**src/rtl/ngs_bus_pkg.sv**
```systemverilog
// Shared encodings and defaults for the bus-handover blocks.
// Imported by the BUSRQ responder and its helpers.
package ngs_bus_pkg;

    typedef enum logic [2:0] {
        ST_OWN     = 3'd0,
        ST_DRAIN   = 3'd1,
        ST_RELEASE = 3'd2,
        ST_GRANTED = 3'd3,
        ST_RECLAIM = 3'd4
    } bus_state_e;

    localparam int DEF_TURN_CYCLES = 2;
    localparam int DEF_SYNC_STAGES = 2;

endpackage

```
**src/rtl/ngs_sync.sv**
```systemverilog
// Flop-chain synchroniser for asynchronous bus inputs.
// Cleared asynchronously to the inactive (0) level.
module ngs_sync #(
    parameter int STAGES = 2
) (
    input  logic clk_i,
    input  logic rst_i,
    input  logic d_i,
    output logic q_o
);

    logic [STAGES-1:0] sync_q;

    always_ff @(posedge clk_i or posedge rst_i) begin
        if (rst_i) begin
            sync_q <= '0;
        end else begin
            sync_q <= {sync_q[STAGES-2:0], d_i};
        end
    end

    assign q_o = sync_q[STAGES-1];

endmodule

```
**src/rtl/busrq_responder.sv**
```systemverilog
// Responder side of a Z80-style BUSRQ/BUSAK handshake.
// Drains the local master, turns drivers off, then grants the bus.
module busrq_responder
    import ngs_bus_pkg::*;
#(
    parameter int SYNC_STAGES = DEF_SYNC_STAGES,
    parameter int TURN_CYCLES = DEF_TURN_CYCLES,
    parameter int CNT_W       = 4
) (
    input  logic       clk_fpga,
    input  logic       rst,
    input  logic       busrq_n,
    output logic       busak_n,
    input  logic       cyc_active,
    output logic       cyc_start_ok,
    output logic       bus_oe,
    output logic       granted,
    output logic [7:0] grant_cnt
);

    localparam logic [CNT_W-1:0] CNT_LAST = CNT_W'(TURN_CYCLES - 1);

    bus_state_e       state_q, state_d;
    logic [CNT_W-1:0] cnt_q, cnt_d;
    logic [7:0]       grant_cnt_q, grant_cnt_d;
    logic             bus_oe_q, bus_oe_d;
    logic             busak_n_q, busak_n_d;
    logic             granted_q, granted_d;
    logic             rq_s;

    ngs_sync #(
        .STAGES(SYNC_STAGES)
    ) u_rq_sync (
        .clk_i(clk_fpga),
        .rst_i(rst),
        .d_i  (~busrq_n),
        .q_o  (rq_s)
    );

    always_ff @(posedge clk_fpga or posedge rst) begin
        if (rst) begin
            state_q     <= ST_RECLAIM;
            cnt_q       <= '0;
            grant_cnt_q <= '0;
            bus_oe_q    <= 1'b0;
            busak_n_q   <= 1'b1;
            granted_q   <= 1'b0;
        end else begin
            state_q     <= state_d;
            cnt_q       <= cnt_d;
            grant_cnt_q <= grant_cnt_d;
            bus_oe_q    <= bus_oe_d;
            busak_n_q   <= busak_n_d;
            granted_q   <= granted_d;
        end
    end

    always_comb begin
        state_d     = state_q;
        cnt_d       = cnt_q;
        grant_cnt_d = grant_cnt_q;
        unique case (state_q)
            ST_OWN: begin
                cnt_d = '0;
                if (rq_s) begin
                    state_d = cyc_active ? ST_DRAIN : ST_RELEASE;
                end
            end
            ST_DRAIN: begin
                cnt_d = '0;
                if (!rq_s) begin
                    state_d = ST_OWN;
                end else if (!cyc_active) begin
                    state_d = ST_RELEASE;
                end
            end
            ST_RELEASE: begin
                if (!rq_s) begin
                    state_d = ST_RECLAIM;
                    cnt_d   = '0;
                end else if (cnt_q == CNT_LAST) begin
                    state_d     = ST_GRANTED;
                    grant_cnt_d = grant_cnt_q + 8'd1;
                end else begin
                    cnt_d = cnt_q + CNT_W'(1);
                end
            end
            ST_GRANTED: begin
                if (!rq_s) begin
                    state_d = ST_RECLAIM;
                    cnt_d   = '0;
                end
            end
            ST_RECLAIM: begin
                // A new request waits until the reclaim finishes.
                if (cnt_q == CNT_LAST) begin
                    state_d = ST_OWN;
                end else begin
                    cnt_d = cnt_q + CNT_W'(1);
                end
            end
            default: begin
                state_d = ST_RECLAIM;
                cnt_d   = '0;
            end
        endcase
    end

    // Outputs registered from the next state so they switch with it.
    always_comb begin
        bus_oe_d  = (state_d == ST_OWN) || (state_d == ST_DRAIN);
        busak_n_d = (state_d != ST_GRANTED);
        granted_d = (state_d == ST_GRANTED);
    end

    assign cyc_start_ok = (state_q == ST_OWN) && !rq_s;
    assign bus_oe       = bus_oe_q;
    assign busak_n      = busak_n_q;
    assign granted      = granted_q;
    assign grant_cnt    = grant_cnt_q;

endmodule

```
**config.mk**
```make
export PLATFORM = ihp-sg13g2
export DESIGN_NAME = busrq_responder
export DESIGN_NICKNAME = d
export VERILOG_FILES = /design/src/rtl/ngs_bus_pkg.sv /design/src/rtl/ngs_sync.sv /design/src/rtl/busrq_responder.sv
export SDC_FILE = /design/constraint.sdc
export NUM_CORES = 1
export LEC_CHECK = 0
export ABC_CLOCK_PERIOD_IN_PS = 900
export BUFFER_PORTS_ARGS = -buffer_cell sg13g2_buf_2
export CAP_MARGIN = 20
export CORE_UTILIZATION = 25
export CTS_BUF_LIST = sg13g2_buf_4 sg13g2_buf_8
export DETAILED_ROUTE_END_ITERATION = 16
export PLACE_DENSITY_LB_ADDON = 0.15
export SLEW_MARGIN = 15
export SYNTH_ARGS = -nofsm -noshare
export SYNTH_HDL_FRONTEND = slang
export SYNTH_SLANG_ARGS = --single-unit
```
**constraint.sdc**
```tcl
create_clock -name clk_fpga -period 0.9 [get_ports clk_fpga]
set_input_delay 0.045 -clock clk_fpga [delete_from_list [all_inputs] [get_ports clk_fpga]]
set_output_delay 0.045 -clock clk_fpga [all_outputs]
set_load 0.01 [all_outputs]
```
**ihp-sg13g2_excerpts/config.mk**
```make
# Excerpt of ihp-sg13g2/config.mk
# A value set with ?= is a default, which the design's own settings replace.
export DONT_USE_CELLS += \
sg13g2_lgcp_1 \
sg13g2_sighold \
sg13g2_slgcp_1 \
sg13g2_dfrbp_2
export IO_PLACER_V ?= Metal2
export IO_PLACER_H ?= Metal3
export CORE_MARGIN ?= 17.5
export PLACE_DENSITY ?= 0.65
export MIN_ROUTING_LAYER    ?= Metal2
export MAX_ROUTING_LAYER    ?= Metal5
```
**ihp-sg13g2_excerpts/tech.lef**
```lef
# Excerpt of ihp-sg13g2/lef/sg13g2_tech.lef
LAYER Metal2
  TYPE ROUTING ;
  DIRECTION VERTICAL ;
  PITCH 0.48 ;
  WIDTH 0.20 ;
END Metal2
LAYER Metal3
  TYPE ROUTING ;
  DIRECTION HORIZONTAL ;
  PITCH 0.42 ;
  WIDTH 0.20 ;
END Metal3
LAYER Metal4
  TYPE ROUTING ;
  DIRECTION VERTICAL ;
  PITCH 0.48 ;
  WIDTH 0.20 ;
END Metal4
LAYER Metal5
  TYPE ROUTING ;
  DIRECTION HORIZONTAL ;
  PITCH 0.42 ;
  WIDTH 0.20 ;
END Metal5
# Excerpt of ihp-sg13g2/lef/sg13g2_stdcell.lef
SITE CoreSite
  CLASS CORE ;
  SIZE 0.48 BY 3.78 ;
END CoreSite
```
**ihp-sg13g2_excerpts/setRC.tcl**
```tcl
# Excerpt of ihp-sg13g2/setRC.tcl
# kohm/um and pF/um, for estimates until the routed wires are extracted.
set_layer_rc -layer Metal2 -resistance 2.53519E-03 -capacitance 1.69121E-04
set_layer_rc -layer Metal3 -resistance 1.54329E-03 -capacitance 1.82832E-04
set_layer_rc -layer Metal4 -resistance 6.31424E-04 -capacitance 1.66454E-04
set_layer_rc -layer Metal5 -resistance 6.84051E-04 -capacitance 8.57431E-05
set_wire_rc -signal -resistance 2.07259E-03 -capacitance 1.73072E-04
set_wire_rc -clock -resistance 2.48603E-03 -capacitance 1.44812E-04
```
**ihp-sg13g2_excerpts/cells.lib**
```liberty
/* Parts of the Liberty data used for synthesis and timing (excerpt, values as in the source).
   Cells: for some kinds of gate, the type with the most total area after synthesis of the first
   run. It also covers part of the worst setup path after layout of the first run. Some of that
   path's arcs have their delay table, with only the index points near the path's slews and loads.
   Other cells, attributes and tables are omitted. */
/* ihp-sg13g2/lib/sg13g2_stdcell_typ_1p20V_25C.lib */
library (sg13g2_stdcell_typ_1p20V_25C) {
  delay_model : table_lookup;
  capacitive_load_unit (1,pf);
  leakage_power_unit : "1pW";
  time_unit : "1ns";
  voltage_unit : "1V";
  nom_temperature : 25;
  nom_voltage : 1.2;
  operating_conditions (sg13g2_stdcell_typ_1p20V_25C) {
    process : 1;
    temperature : 25;
    voltage : 1.2;
  }
  lu_table_template (TIMING_DELAY_7x7ds1) {
    variable_1 : input_net_transition;
    variable_2 : total_output_net_capacitance;
  }
  cell (sg13g2_buf_2) {
    area : 9.072;
    pin (X) {
      direction : "output";
      function : "A";
      max_capacitance : 0.6;
      timing () {
        related_pin : "A";
        timing_sense : positive_unate;
        timing_type : combinational;
        cell_rise (TIMING_DELAY_7x7ds1) {
          index_1 ("0.0966, 0.174");
          index_2 ("0.001, 0.0468");
          values ( \
            "0.0935084, 0.164723", \
            "0.117733, 0.190429" \
          );
        }
      }
    }
    pin (A) {
      direction : "input";
      capacitance : 0.00261926;
    }
  }
  cell (sg13g2_dfrbpq_1) {
    area : 48.9888;
    cell_leakage_power : 510.516;
    pin (Q) {
      direction : "output";
      function : "IQ";
      max_capacitance : 0.3;
      timing () {
        related_pin : "CLK";
        timing_sense : non_unate;
        timing_type : rising_edge;
        cell_fall (TIMING_DELAY_7x7ds1) {
          index_1 ("0.0186, 0.0966");
          index_2 ("0.001, 0.0234, 0.039");
          values ( \
            "0.154285, 0.209118, 0.243731", \
            "0.191894, 0.246853, 0.281603" \
          );
        }
      }
    }
    pin (CLK) {
      direction : "input";
      capacitance : 0.00276968;
    }
    pin (D) {
      direction : "input";
      capacitance : 0.00141962;
    }
    pin (RESET_B) {
      direction : "input";
      capacitance : 0.00508666;
    }
    ff (IQ,IQN) {
      clear : "RESET_B'";
      clocked_on : "CLK";
      next_state : "D";
    }
  }
  cell (sg13g2_nand2b_2) {
    area : 14.5152;
    pin (Y) {
      direction : "output";
      function : "!(!A_N*B)";
      max_capacitance : 0.6;
      timing () {
        related_pin : "A_N";
        timing_sense : positive_unate;
        timing_type : combinational;
        cell_fall (TIMING_DELAY_7x7ds1) {
          index_1 ("0.0186, 0.0966");
          index_2 ("0.001, 0.0468");
          values ( \
            "0.0842136, 0.188233", \
            "0.122387, 0.226631" \
          );
        }
      }
    }
    pin (A_N) {
      direction : "input";
      capacitance : 0.00219968;
    }
    pin (B) {
      direction : "input";
      capacitance : 0.00561566;
    }
  }
  cell (sg13g2_nor4_2) {
    area : 21.7728;
    pin (Y) {
      direction : "output";
      function : "!(A+B+C+D)";
      max_capacitance : 0.6;
      timing () {
        related_pin : "D";
        timing_sense : negative_unate;
        timing_type : combinational;
        cell_rise (TIMING_DELAY_7x7ds1) {
          index_1 ("0.0186, 0.0966, 0.174");
          index_2 ("0.001, 0.0468");
          values ( \
            "0.0622659, 0.339914", \
            "0.0865372, 0.365531", \
            "0.10441, 0.392836" \
          );
        }
      }
    }
    pin (A) {
      direction : "input";
      capacitance : 0.00575888;
    }
    pin (B) {
      direction : "input";
      capacitance : 0.00571716;
    }
    pin (C) {
      direction : "input";
      capacitance : 0.00567206;
    }
    pin (D) {
      direction : "input";
      capacitance : 0.00553397;
    }
  }
  cell (sg13g2_o21ai_1) {
    area : 9.072;
    cell_leakage_power : 126.64;
    pin (Y) {
      direction : "output";
      function : "!((A1+A2)*B1)";
      max_capacitance : 0.3;
    }
    pin (A1) {
      direction : "input";
      capacitance : 0.00337155;
    }
    pin (A2) {
      direction : "input";
      capacitance : 0.0033406;
    }
    pin (B1) {
      direction : "input";
      capacitance : 0.00320963;
    }
  }
  cell (sg13g2_xnor2_1) {
    area : 14.5152;
    cell_leakage_power : 194.767;
    pin (Y) {
      direction : "output";
      function : "!(A^B)";
      max_capacitance : 0.3;
    }
    pin (A) {
      direction : "input";
      capacitance : 0.00562179;
    }
    pin (B) {
      direction : "input";
      capacitance : 0.00508831;
    }
  }
}
```
Cells and area after synthesis of the first run, for the excerpt's cell types:

Instances and area
* dfrbpq_1: number 20, total area 979.8 um^2
* xnor2_1: number 8, total area 116.1 um^2
* o21ai_1: number 8, total area 72.6 um^2
* nor4_2: number 1, total area 21.8 um^2
* nand2b_2: number 1, total area 14.5 um^2
* types not in the excerpt (14): number 43, total area 377.4 um^2
* all cells: number 81, total area 1582.2 um^2

Slew, load and delay along the final worst setup path of the first run:

With extracted wires. A load is pins plus wire; the timer also models wire resistance, so a delay can differ from the table's value at that load.

* path kind: register to register
* clock arrival at the launching flip-flop: 0.1847 ns

Arcs
* dfrbpq_1: arc CLK to Q, transitions rise to fall, input wire delay 0.0000 ns, slew at the input 0.0408 ns, fanout 2, load 0.0055 pF, arc delay 0.1760 ns, arrival at the output 0.3608 ns
* nand2b_2: arc A_N to Y, transitions fall to fall, input wire delay 0.0000 ns, slew at the input 0.0265 ns, fanout 2, load 0.0098 pF, arc delay 0.1081 ns, arrival at the output 0.4689 ns
* nor4_2: arc D to Y, transitions fall to rise, input wire delay 0.0001 ns, slew at the input 0.0466 ns, fanout 2, load 0.0074 pF, arc delay 0.1096 ns, arrival at the output 0.5786 ns
* buf_2: arc A to X, transitions rise to rise, input wire delay 0.0001 ns, slew at the input 0.1231 ns, fanout 7, load 0.0311 pF, arc delay 0.1487 ns, arrival at the output 0.7275 ns
* nand4_1: arc A to Y, transitions rise to fall, input wire delay 0.0004 ns, slew at the input 0.0745 ns, fanout 1, load 0.0068 pF, arc delay 0.1232 ns, arrival at the output 0.8510 ns
* xnor2_1: arc B to Y, transitions fall to fall, input wire delay 0.0001 ns, slew at the input 0.1131 ns, fanout 1, load 0.0028 pF, arc delay 0.1160 ns, arrival at the output 0.9671 ns

* arrival: 0.9671 ns
* required time: 0.9690 ns
* setup slack: 0.0018 ns

==> out/qor.yml, run 1 <==
drc: 0
viasPerCell: 5.51
status: "completed"
coreArea_um2: 5990
swShare_pct: 21.6
drt-wirelength-per-cell_um: 21.1
ys.warnings.count: 1
io_pins: 16
grt_util_metal3_pct: 5.11
final_cell_mix: "buf_2 (20), dfrbpq_1 (19), buf_1 (18), o21ai_1 (8), xnor2_1 (8)"
fin_crit_ns: 0.898
power.density_nw_per_um2: 1120
tightest_slew_ns: 0.144
first_pass_iters: 4
yosys-top-cells-area: "dfrbpq_1 (62%), xnor2_1 (7.3%), o21ai_1 (4.6%), nand2_1 (3.7%), nand3_1 (2.9%)"
cts_tree: "built"
holdWs_ns: 0.0326
grt_busiest_layer: "Metal2"
numCtsBuffers: 5
drt-total-wl_mm: 2.63
end_kind: "flop"
synth_seq_area_share_pct: 61.9
layout-drive-gt1-share_pct: 28.8
worst_slack_ns: 0.00182
metal2Wirelength_mm: 1.39
final_cells: 125
die_w_um: 115
vdd_drop_max_v: 0.00828
die_h_um: 115
ys.flop_type: "dfrbpq_1"
critPathArrivalTime_ns: 0.97
synth.largest_area_cell: "dfrbpq_1"
drv_fanout: 0
final_util_pct: 33.9
synth.distinct_cells: 19
drtIter0Drc: 53
wl_metal4_um: 47
yosys.area.top_type_share_pct: 61.9
crit_fanout: 7
route.vias.total: 689
critPathRequiredTime_ns: 0.97
antenna_found_initial: 0
critPathKind: "flop to flop"
drv_slew: 0
ff_latch_area_um2: 982
cts-root-buf: "buf_4"
dp_cells: 115
cts.path.max_buffers: 2
numPortBuffers: 15
rsz0062_at_grt: "true"
area_growth_pct: 28.3
final_common_cell: "buf_2"
gr-total-overflow: 0
clkPwrFrac_pct: 17.3
power_switching_mw: 0.492
n_tap_cell: 0
combinationalPowerShare_pct: 21.1
synth_area_um2: 1580
dieArea_um2: 13100
clk_latency_ns: 0.18
post-place-ws_ns: -0.0712
grt_max_degree: 9
min_path_type: "primary input to flop"
finalHoldViolCount: 0
wl_metal3_mm: 1.20
final_nets: 131
slew_headroom_pct: 94.2
synth.avg_cell_area_um2: 19.5
grt_use_metal4_pct: 0
clock-skew-final_ns: 0.00252
syn_inst: 81
routabilityCongestion: 0.468
cp-start-kind: "flop"
setup_viol: 0
gr-usage-metal2_pct: 7.33
initial_core_util_pct: 26.4
grt_pass1_vias: 740
ant_nets: 0
multi_input_area_um2: 595
htreeDepth: 2
dp_hpwl_mm: 1.95
internal-power_mw: 1.78
leakagePower_nw: 253
globalRouteTotalUtil_pct: 3.05
power_frac_seq_pct: 61.6
grt_pass1_wl_mm: 4.23
max_cap_viol_count: 0
num_rows: 20
antenna_cells: 0
timing.final.crit_share_pct: 99.8
cts.sink_count: 20
syn_nets: 85
fillers: 408
synth-seq-cells: 20
fmax_mhz: 1110
clk_pin_slew_ns: 0.04
[through the flow]
stage	power [mW]	cell area (µm²)	setup TNS (ns)
final	2.27	2030	0
after global routing	2.40	2030	-0.623
after CTS	2.27	1990	-0.270
after detailed placement	1.82	1870	-0.216
after global placement	1.82	1870	-0.0133
after floorplan	1.62	1580	-0.157
[path summary, 6_finish.rpt]
kind / from / endpoint / slack, ns / depth (start not counted)
hold reg to reg: u_rq_sync.sync_q[0] / u_rq_sync.sync_q[1] / 0.20 / 0
setup / recovery: cnt_q[1] / grant_cnt[2] / 0.002 / 5
min in group asynchronous: rst / grant_cnt[7] / 0.16 / 2
setup reg to reg: cnt_q[1] / grant_cnt[2] / 0.002 / 5
hold / removal: cyc_active / state_q[1] / 0.03 / 2
max in group asynchronous: rst / grant_cnt[4] / 0.53 / 3
[sequential cells by signal (all words and copies together), names as in the netlist]
name,count
cnt_q,4
busak_n,1
granted,1
state_q,3
grant_cnt,8
u_rq_sync.sync_q,2
bus_oe,1
[cell type report]
cell class	count	share of cell area [%]
flip-flops and latches	20	48.3
multi-input cells	53	29.3
repair buffers	40	16.9
clock buffers	5	3.57
inverters	7	1.88
[per-layer routing]
layer | up-vias | part of all wire (%)
Metal1 | 382 | -
Metal2 | 299 | 53
Metal3 | 8 | 45
Metal4 | 0 | 1.8
Metal5 | - | 0
[cells in the mapped netlist (2+ instances only)]
library cell / count
and3_1: 3
nor2_1: 2
nor3_1: 2
a21oi_1: 3
dfrbpq_1: 20
nand2_1: 8
xnor2_1: 8
nor2b_1: 2
inv_1: 7
nand4_1: 4
a21o_1: 2
and2_1: 2
o21ai_1: 8
nand3_1: 5
[logic make-up (layout without fill, tap and decap cells)]
family / Yosys count / in the layout / synth area share (%)
compound gates: 13 / 13 / 7.91
xor+xnor: 9 / 9 / 8.26
buf+inv: 8 / 52 / 2.87
flops: 20 / 20 / 61.9
simple gates: 31 / 31 / 19.0
[what timing repair did]
action / 4_1_cts / 5_1_grt
hold buffers: 1 / 0
pin swaps: 9 / 5
resized for setup: 4 / 6
hold endpoints to repair: 1 / 0
setup buffers: 2 / 2
setup endpoints to repair: 7 / 16
[worst max-delay path, stage by stage (launching register included)]
cell      delay (ns)
dfrbpq_1        0.18
nand2b_2        0.11
nor4_2          0.11
buf_2           0.15
nand4_1         0.12
xnor2_1         0.12
[power groups by stage]
stage | Sequential, mW | Combinational (mW) | Clock [mW]
after detailed placement | 1.41 | 0.415 | 0
after global placement | 1.41 | 0.413 | 0
after CTS | 1.40 | 0.461 | 0.411
final | 1.40 | 0.480 | 0.393
after global routing | 1.41 | 0.540 | 0.447
after floorplan | 1.45 | 0.176 | 0
No activity file was read; power rests on OpenSTA's default activity.
==> inputs of run 2 (changes only) <==
--- a/config.mk
+++ b/config.mk
@@ -5,13 +5,15 @@
 export SDC_FILE = /design/constraint.sdc
 export NUM_CORES = 1
 export LEC_CHECK = 0
-export ABC_CLOCK_PERIOD_IN_PS = 900
+export ABC_CLOCK_PERIOD_IN_PS = 1100
 export BUFFER_PORTS_ARGS = -buffer_cell sg13g2_buf_2
 export CAP_MARGIN = 20
-export CORE_UTILIZATION = 25
+export CORE_AREA = 18 18 81 84
 export CTS_BUF_LIST = sg13g2_buf_4 sg13g2_buf_8
 export DETAILED_ROUTE_END_ITERATION = 16
+export DIE_AREA = 0 0 99 102
 export PLACE_DENSITY_LB_ADDON = 0.15
+export REMOVE_ABC_BUFFERS = 1
 export SLEW_MARGIN = 15
 export SYNTH_ARGS = -nofsm -noshare
 export SYNTH_HDL_FRONTEND = slang
==> constraint.sdc (replaced) <==
create_clock -name clk_fpga -period 1.1 [get_ports clk_fpga]
set_input_delay 0.055 -clock clk_fpga [delete_from_list [all_inputs] [get_ports clk_fpga]]
set_output_delay 0.055 -clock clk_fpga [all_outputs]
set_load 0.01 [all_outputs]
==> run 2 against run 1 <==
Against the previous run: design area down 9.0%; core utilization is 12 points higher; clock power shrank 20%; critical path depth is 1 lower; sequential power is 17% lower; sequential share of layout area grew 4.7 points; register-to-register slack better by 0.10 ns; global-route usage is 0.54 points higher; critical path type unchanged.
==> out/qor.yml, run 2 (same netlist as run 1, synthesis figures left out) <==
final_common_cell: "dfrbpq_1"  # was buf_2
htreeDepth: 2  # unchanged
metal2Wirelength_mm: 1.25  # was 1.39 mm
postCtsSetupRepairBufs: 0  # was 2
critPathArrivalTime_ns: 1.07  # was 0.97 ns
end_kind: "flop"  # unchanged
dp_hpwl_mm: 1.75  # was 1.95 mm
clk_pin_slew_ns: 0.04  # about the same
antenna_cells: 0  # unchanged
numPortBuffers: 15  # unchanged
crit_fanout: 6  # was 7
final_area_um2: 1850  # was 2030 µm²
leakagePower_nw: 141  # was 253 nW
power.density_nw_per_um2: 941  # was 1120 nW/µm²
drt-total-wl_mm: 2.26  # was 2.63 mm
gr-total-overflow: 0  # unchanged
drtIter0Drc: 39  # was 53
numCtsBuffers: 5  # unchanged
critPathRequiredTime_ns: 1.17  # was 0.97 ns
worstRegToRegCells: 4  # was 5
fin_crit_ns: 0.997  # was 0.898 ns
ant_nets: 0  # unchanged
setup_viol: 0  # unchanged
min_path_type: "primary input to flop"  # unchanged
grt_pass1_wl_mm: 3.82  # was 4.23 mm
critPathKind: "flop to flop"  # unchanged
drt-wirelength-per-cell_um: 21.1  # about the same
vdd_drop_max_v: 0.00507  # was 0.00828 V
final_nets: 113  # was 131
clk_latency_ns: 0.18  # about the same
min_path_cells: 2  # unchanged
final_cell_mix: "dfrbpq_1 (20), buf_2 (17), o21ai_1 (8), nand2_1 (8), xnor2_1 (8)"  # was buf_2 (20), dfrbpq_1 (19), buf_1 (18), o21ai_1 (8), xnor2_1 (8)
max_cap_viol_count: 0  # unchanged
drv_slew: 0  # unchanged
num_rows: 17  # was 20
routed.top_layer: "Metal4"  # unchanged
n_tap_cell: 0  # unchanged
multi_input_area_um2: 557  # was 595 µm²
largest_reg_flops: 8  # unchanged
ff_latch_area_um2: 980  # was 982 µm²
rsz0062_at_grt: "false"  # was true
layout-drive-gt1-share_pct: 22.4  # was 28.8%
r2r_start: "state_q[1]"  # was cnt_q[1]
die_w_um: 99  # was 115 µm
cts.path.max_buffers: 2  # unchanged
wl_metal3_um: 999  # was 1.20 mm
routabilityCongestion: 0.471  # was 0.468
wl_metal4_um: 3  # was 47 µm
initial_core_util_pct: 39.5  # was 26.4%
grt_pass1_vias: 647  # was 740
tns_ns: 0  # unchanged
drc: 0  # unchanged
startpoint: "state_q[1]"  # was cnt_q[1]
min-delay-start: "cyc_active"  # unchanged
clock-skew-final_ns: 0.00343  # was 0.00252 ns
dieArea_um2: 10100  # was 13100 µm²
cts.sink_count: 20  # unchanged
cp-start-kind: "flop"  # unchanged
finalHoldViolCount: 0  # unchanged
route.vias.total: 594  # was 689
placed_area_um2: 1760  # was 1870 µm²
globalRouteTotalUtil_pct: 3.59  # was 3.05%
first_pass_iters: 4  # unchanged
fillers: 245  # was 408
drv_fanout: 0  # unchanged
area_growth_pct: 16.7  # was 28.3%
grt_max_degree: 9  # unchanged
slew_headroom_pct: 88.7  # was 94.2%
die_h_um: 102  # was 115 µm
status: "completed"  # unchanged
antenna_found_initial: 0  # unchanged
cts_tree: "built"  # unchanged
coreArea_um2: 4010  # was 5990 µm²
timing.final.crit_share_pct: 90.7  # was 99.8%
cts-root-buf: "buf_4"  # unchanged
fmax_mhz: 1000  # was 1110 MHz
tightest_slew_ns: 0.284  # was 0.144 ns
io_pins: 16  # unchanged
viasPerCell: 5.55  # was 5.51
-- run 2: what timing repair did --
item,4_1_cts,5_1_grt
endpoints found under the setup margin,0,5
hold buffers,1,0
gates resized for setup,0,1
hold endpoints to repair,1,0
-- run 2: cell type report --
| type | count | area share [%] |
|---|---|---|
| Multi-Input combinational cell | 53 | 30.2 |
| Sequential cell | 20 | 53.0 |
| Timing Repair Buffer | 22 | 10.8 |
| Clock buffer | 5 | 3.93 |
| Inverter | 7 | 2.06 |
-- run 2: final timing paths --
| check | endpoint | slack, ns |
|---|---|---|
| max | cnt_q[1] | 0.10 |
| min | state_q[1] | 0.03 |
| max reg2reg | cnt_q[1] | 0.10 |
| min reg2reg | u_rq_sync.sync_q[1] | 0.20 |
| max in group asynchronous | grant_cnt[0] | 0.62 |
| min in group asynchronous | state_q[0] | 0.18 |
-- run 2: layer usage --
| layer | global-route usage [%] | up-vias |
|---|---|---|
| Metal5 | 0 | - |
| Metal4 | 0 | 0 |
| Metal2 | 9.17 | 246 |
| Metal1 | - | 346 |
| Metal3 | 5.54 | 2 |
-- run 2: report_power, final --
part / internal [mW] / switching, mW / total, mW
clock: 0.167 / 0.146 / 0.313
sequential: 1.11 / 0.0476 / 1.16
combinational: 0.109 / 0.156 / 0.264
total: 1.39 / 0.349 / 1.74
-- run 2: critical path, cell delays in order (launching register included) --
cell and delay (ns):
dfrbpq_1 0.22, and3_1 0.21, o21ai_1 0.19, o21ai_1 0.13, a21o_1 0.13
-- run 2: through the flow --
step | hold WS [ns] | std cells | utilization (%) | power, mW | setup slack (ns)
floorplan | 0.106 | 80 | - | 1.33 | 0.139
global placement | 0.166 | 101 | 43.8 | 1.44 | 0.106
detailed placement | 0.164 | 101 | 43.8 | 1.44 | 0.0767
CTS | 0.0274 | 107 | 46.0 | 1.76 | 0.0697
global route | 0.0255 | 107 | 46.1 | 1.83 | 0.0196
finish | 0.0326 | 107 | 46.1 | 1.74 | 0.103
==> inputs of run 3 (changes only) <==
--- a/config.mk
+++ b/config.mk
@@ -12,7 +12,7 @@
 export CTS_BUF_LIST = sg13g2_buf_4 sg13g2_buf_8
 export DETAILED_ROUTE_END_ITERATION = 16
 export DIE_AREA = 0 0 99 102
-export PLACE_DENSITY_LB_ADDON = 0.15
+export PLACE_DENSITY_LB_ADDON = 0.2
 export REMOVE_ABC_BUFFERS = 1
 export SLEW_MARGIN = 15
 export SYNTH_ARGS = -nofsm -noshare
==> run 3 against run 2 <==
Against the previous run: clock power up 1%; sequential power about the same; via count is 8.8% higher; maximum frequency fell by 0.66%; first-iteration DRC count decreased by 5.1%; worst hold slack worse by 0.0043 ns; worst setup slack worse by 0.0066 ns; count of clock-buffer cells in the layout did not move; global-route usage rose by 0.083 points; clock skew about the same; core utilization increased by 0.36 points; wire length is essentially flat; critical path type unchanged; largest power group unchanged.
==> out/qor.yml, run 3 (same netlist as run 1, synthesis figures left out) <==
status: "completed"  # unchanged
rsz0062_at_grt: "false"  # unchanged
gr-total-overflow: 0  # unchanged
die_w_um: 99  # unchanged
ant_nets: 0  # unchanged
final_nets: 115  # was 113
tightest_slew_ns: 0.261  # was 0.284 ns
end_kind: "flop"  # unchanged
power.density_nw_per_um2: 945  # was 941 nW/µm²
critPathRequiredTime_ns: 1.16  # was 1.17 ns
initial_core_util_pct: 39.5  # unchanged
coreArea_um2: 4010  # unchanged
critPathArrivalTime_ns: 1.07  # about the same
first_pass_iters: 4  # unchanged
cts.sink_count: 20  # unchanged
final_cells: 109  # was 107
min_path_cells: 2  # unchanged
drtIter0Drc: 37  # was 39
n_tap_cell: 0  # unchanged
slew_headroom_pct: 89.6  # was 88.7%
drt-total-wl_mm: 2.26  # about the same
layout-drive-gt1-share_pct: 22.0  # was 22.4%
num_rows: 17  # unchanged
antenna_cells: 0  # unchanged
dp_cells: 101  # unchanged
die_h_um: 102  # unchanged
grt_pass1_vias: 675  # was 647
htreeDepth: 2  # unchanged
numCtsBuffers: 5  # unchanged
drt-wirelength-per-cell_um: 20.7  # was 21.1 µm
drv_slew: 0  # unchanged
grt_pass1_wl_mm: 3.91  # was 3.82 mm
timing.final.crit_share_pct: 91.3  # was 90.7%
globalRouteTotalUtil_pct: 3.67  # was 3.59%
routabilityCongestion: 0.479  # was 0.471
grt_max_degree: 9  # unchanged
clk_latency_ns: 0.19  # was 0.18 ns
io_pins: 16  # unchanged
drc: 0  # unchanged
fin_crit_ns: 1.00  # was 0.997 ns
area_growth_pct: 17.7  # was 16.7%
fmax_mhz: 996  # was 1000 MHz
min_path_type: "primary input to flop"  # unchanged
finalHoldViolCount: 0  # unchanged
dieArea_um2: 10100  # unchanged
critPathKind: "flop to flop"  # unchanged
vdd_drop_max_v: 0.00517  # was 0.00507 V
cts_tree: "built"  # unchanged
drv_fanout: 0  # unchanged
antenna_found_initial: 0  # unchanged
route.vias.total: 646  # was 594
leakagePower_nw: 142  # was 141 nW
final_common_cell: "dfrbpq_1"  # unchanged
clock-skew-final_ns: 0.00393  # was 0.00343 ns
setup_viol: 0  # unchanged
crit_fanout: 8  # was 6
final_cell_mix: "dfrbpq_1 (20), buf_2 (17), o21ai_1 (8), nand2_1 (8), xnor2_1 (8)"  # unchanged
dp_hpwl_mm: 1.72  # was 1.75 mm
tns_ns: 0  # unchanged
numPortBuffers: 15  # unchanged
cts.path.max_buffers: 2  # unchanged
viasPerCell: 5.93  # was 5.55
cp-start-kind: "flop"  # unchanged
largest_reg_flops: 8  # unchanged
worstRegToRegCells: 5  # was 4
max_cap_viol_count: 0  # unchanged
cts-root-buf: "buf_4"  # unchanged
clk_pin_slew_ns: 0.04  # about the same
==> run 3: cell count changes in the layout (fill, tap and decap cells not counted), sizes merged <==
cell / change
buf: +2
==> run 3: timing repair <==
action | CTS | global route
resized for setup | 0 | 2
setup buffers | 0 | 2
endpoints found under the setup margin | 0 | 4
hold buffers | 1 | 0
hold endpoints to repair | 1 | 0
==> run 3: worst paths after layout <==
path                                     start             endpoint  slack, ns
hold reg to reg            u_rq_sync.sync_q[0]  u_rq_sync.sync_q[1]       0.20
max in group asynchronous                  rst         grant_cnt[4]       0.64
min in group asynchronous                  rst           state_q[1]       0.17
hold / removal                      cyc_active           state_q[1]       0.03
setup reg to reg                      cnt_q[1]         grant_cnt[2]        0.1
setup / recovery                      cnt_q[1]         grant_cnt[2]        0.1
==> run 3: worst max-delay path, cell delays in order (launching register included) <==
cell and delay, ns:
dfrbpq_1 0.19, nand2b_2 0.13, nor4_2 0.12, buf_2 0.16, nand4_1 0.15, xnor2_1 0.13
==> run 3: final cells by class <==
cell class	count	area [µm²]
clock buffer	5	72.6
fill	242	2150
inverter	7	38.1
multi-input combinational	53	557
sequential	20	980
timing repair buffer	24	214
==> run 3: report_power, final <==
| part | switching, mW | internal [mW] |
|---|---|---|
| registers | 0.0494 | 1.11 |
| logic | 0.160 | 0.119 |
| clock network | 0.150 | 0.167 |
| total | 0.360 | 1.40 |
==> run 3: through the flow <==
stage	worst slack (ns)	cell area [µm²]	power, mW	utilization [%]	hold WS [ns]
6_report	0.0962	1860	1.76	46.4	0.0282
5_1_grt	0.0146	1860	1.86	46.4	0.0239
4_1_cts	0.0467	1840	1.75	46.0	0.0297
3_5_place_dp	0.0630	1750	1.44	43.8	0.166
3_3_place_gp	0.0963	1750	1.44	43.8	0.168
2_1_floorplan	0.139	1570	1.33	-	0.106
==> run 3: layer usage <==
layer / routed length, µm / GRT usage (%)
Metal2: 1180 / 8.60
Metal5: 0 / 0
Metal4: 24 / 0
Metal3: 1050 / 6.28
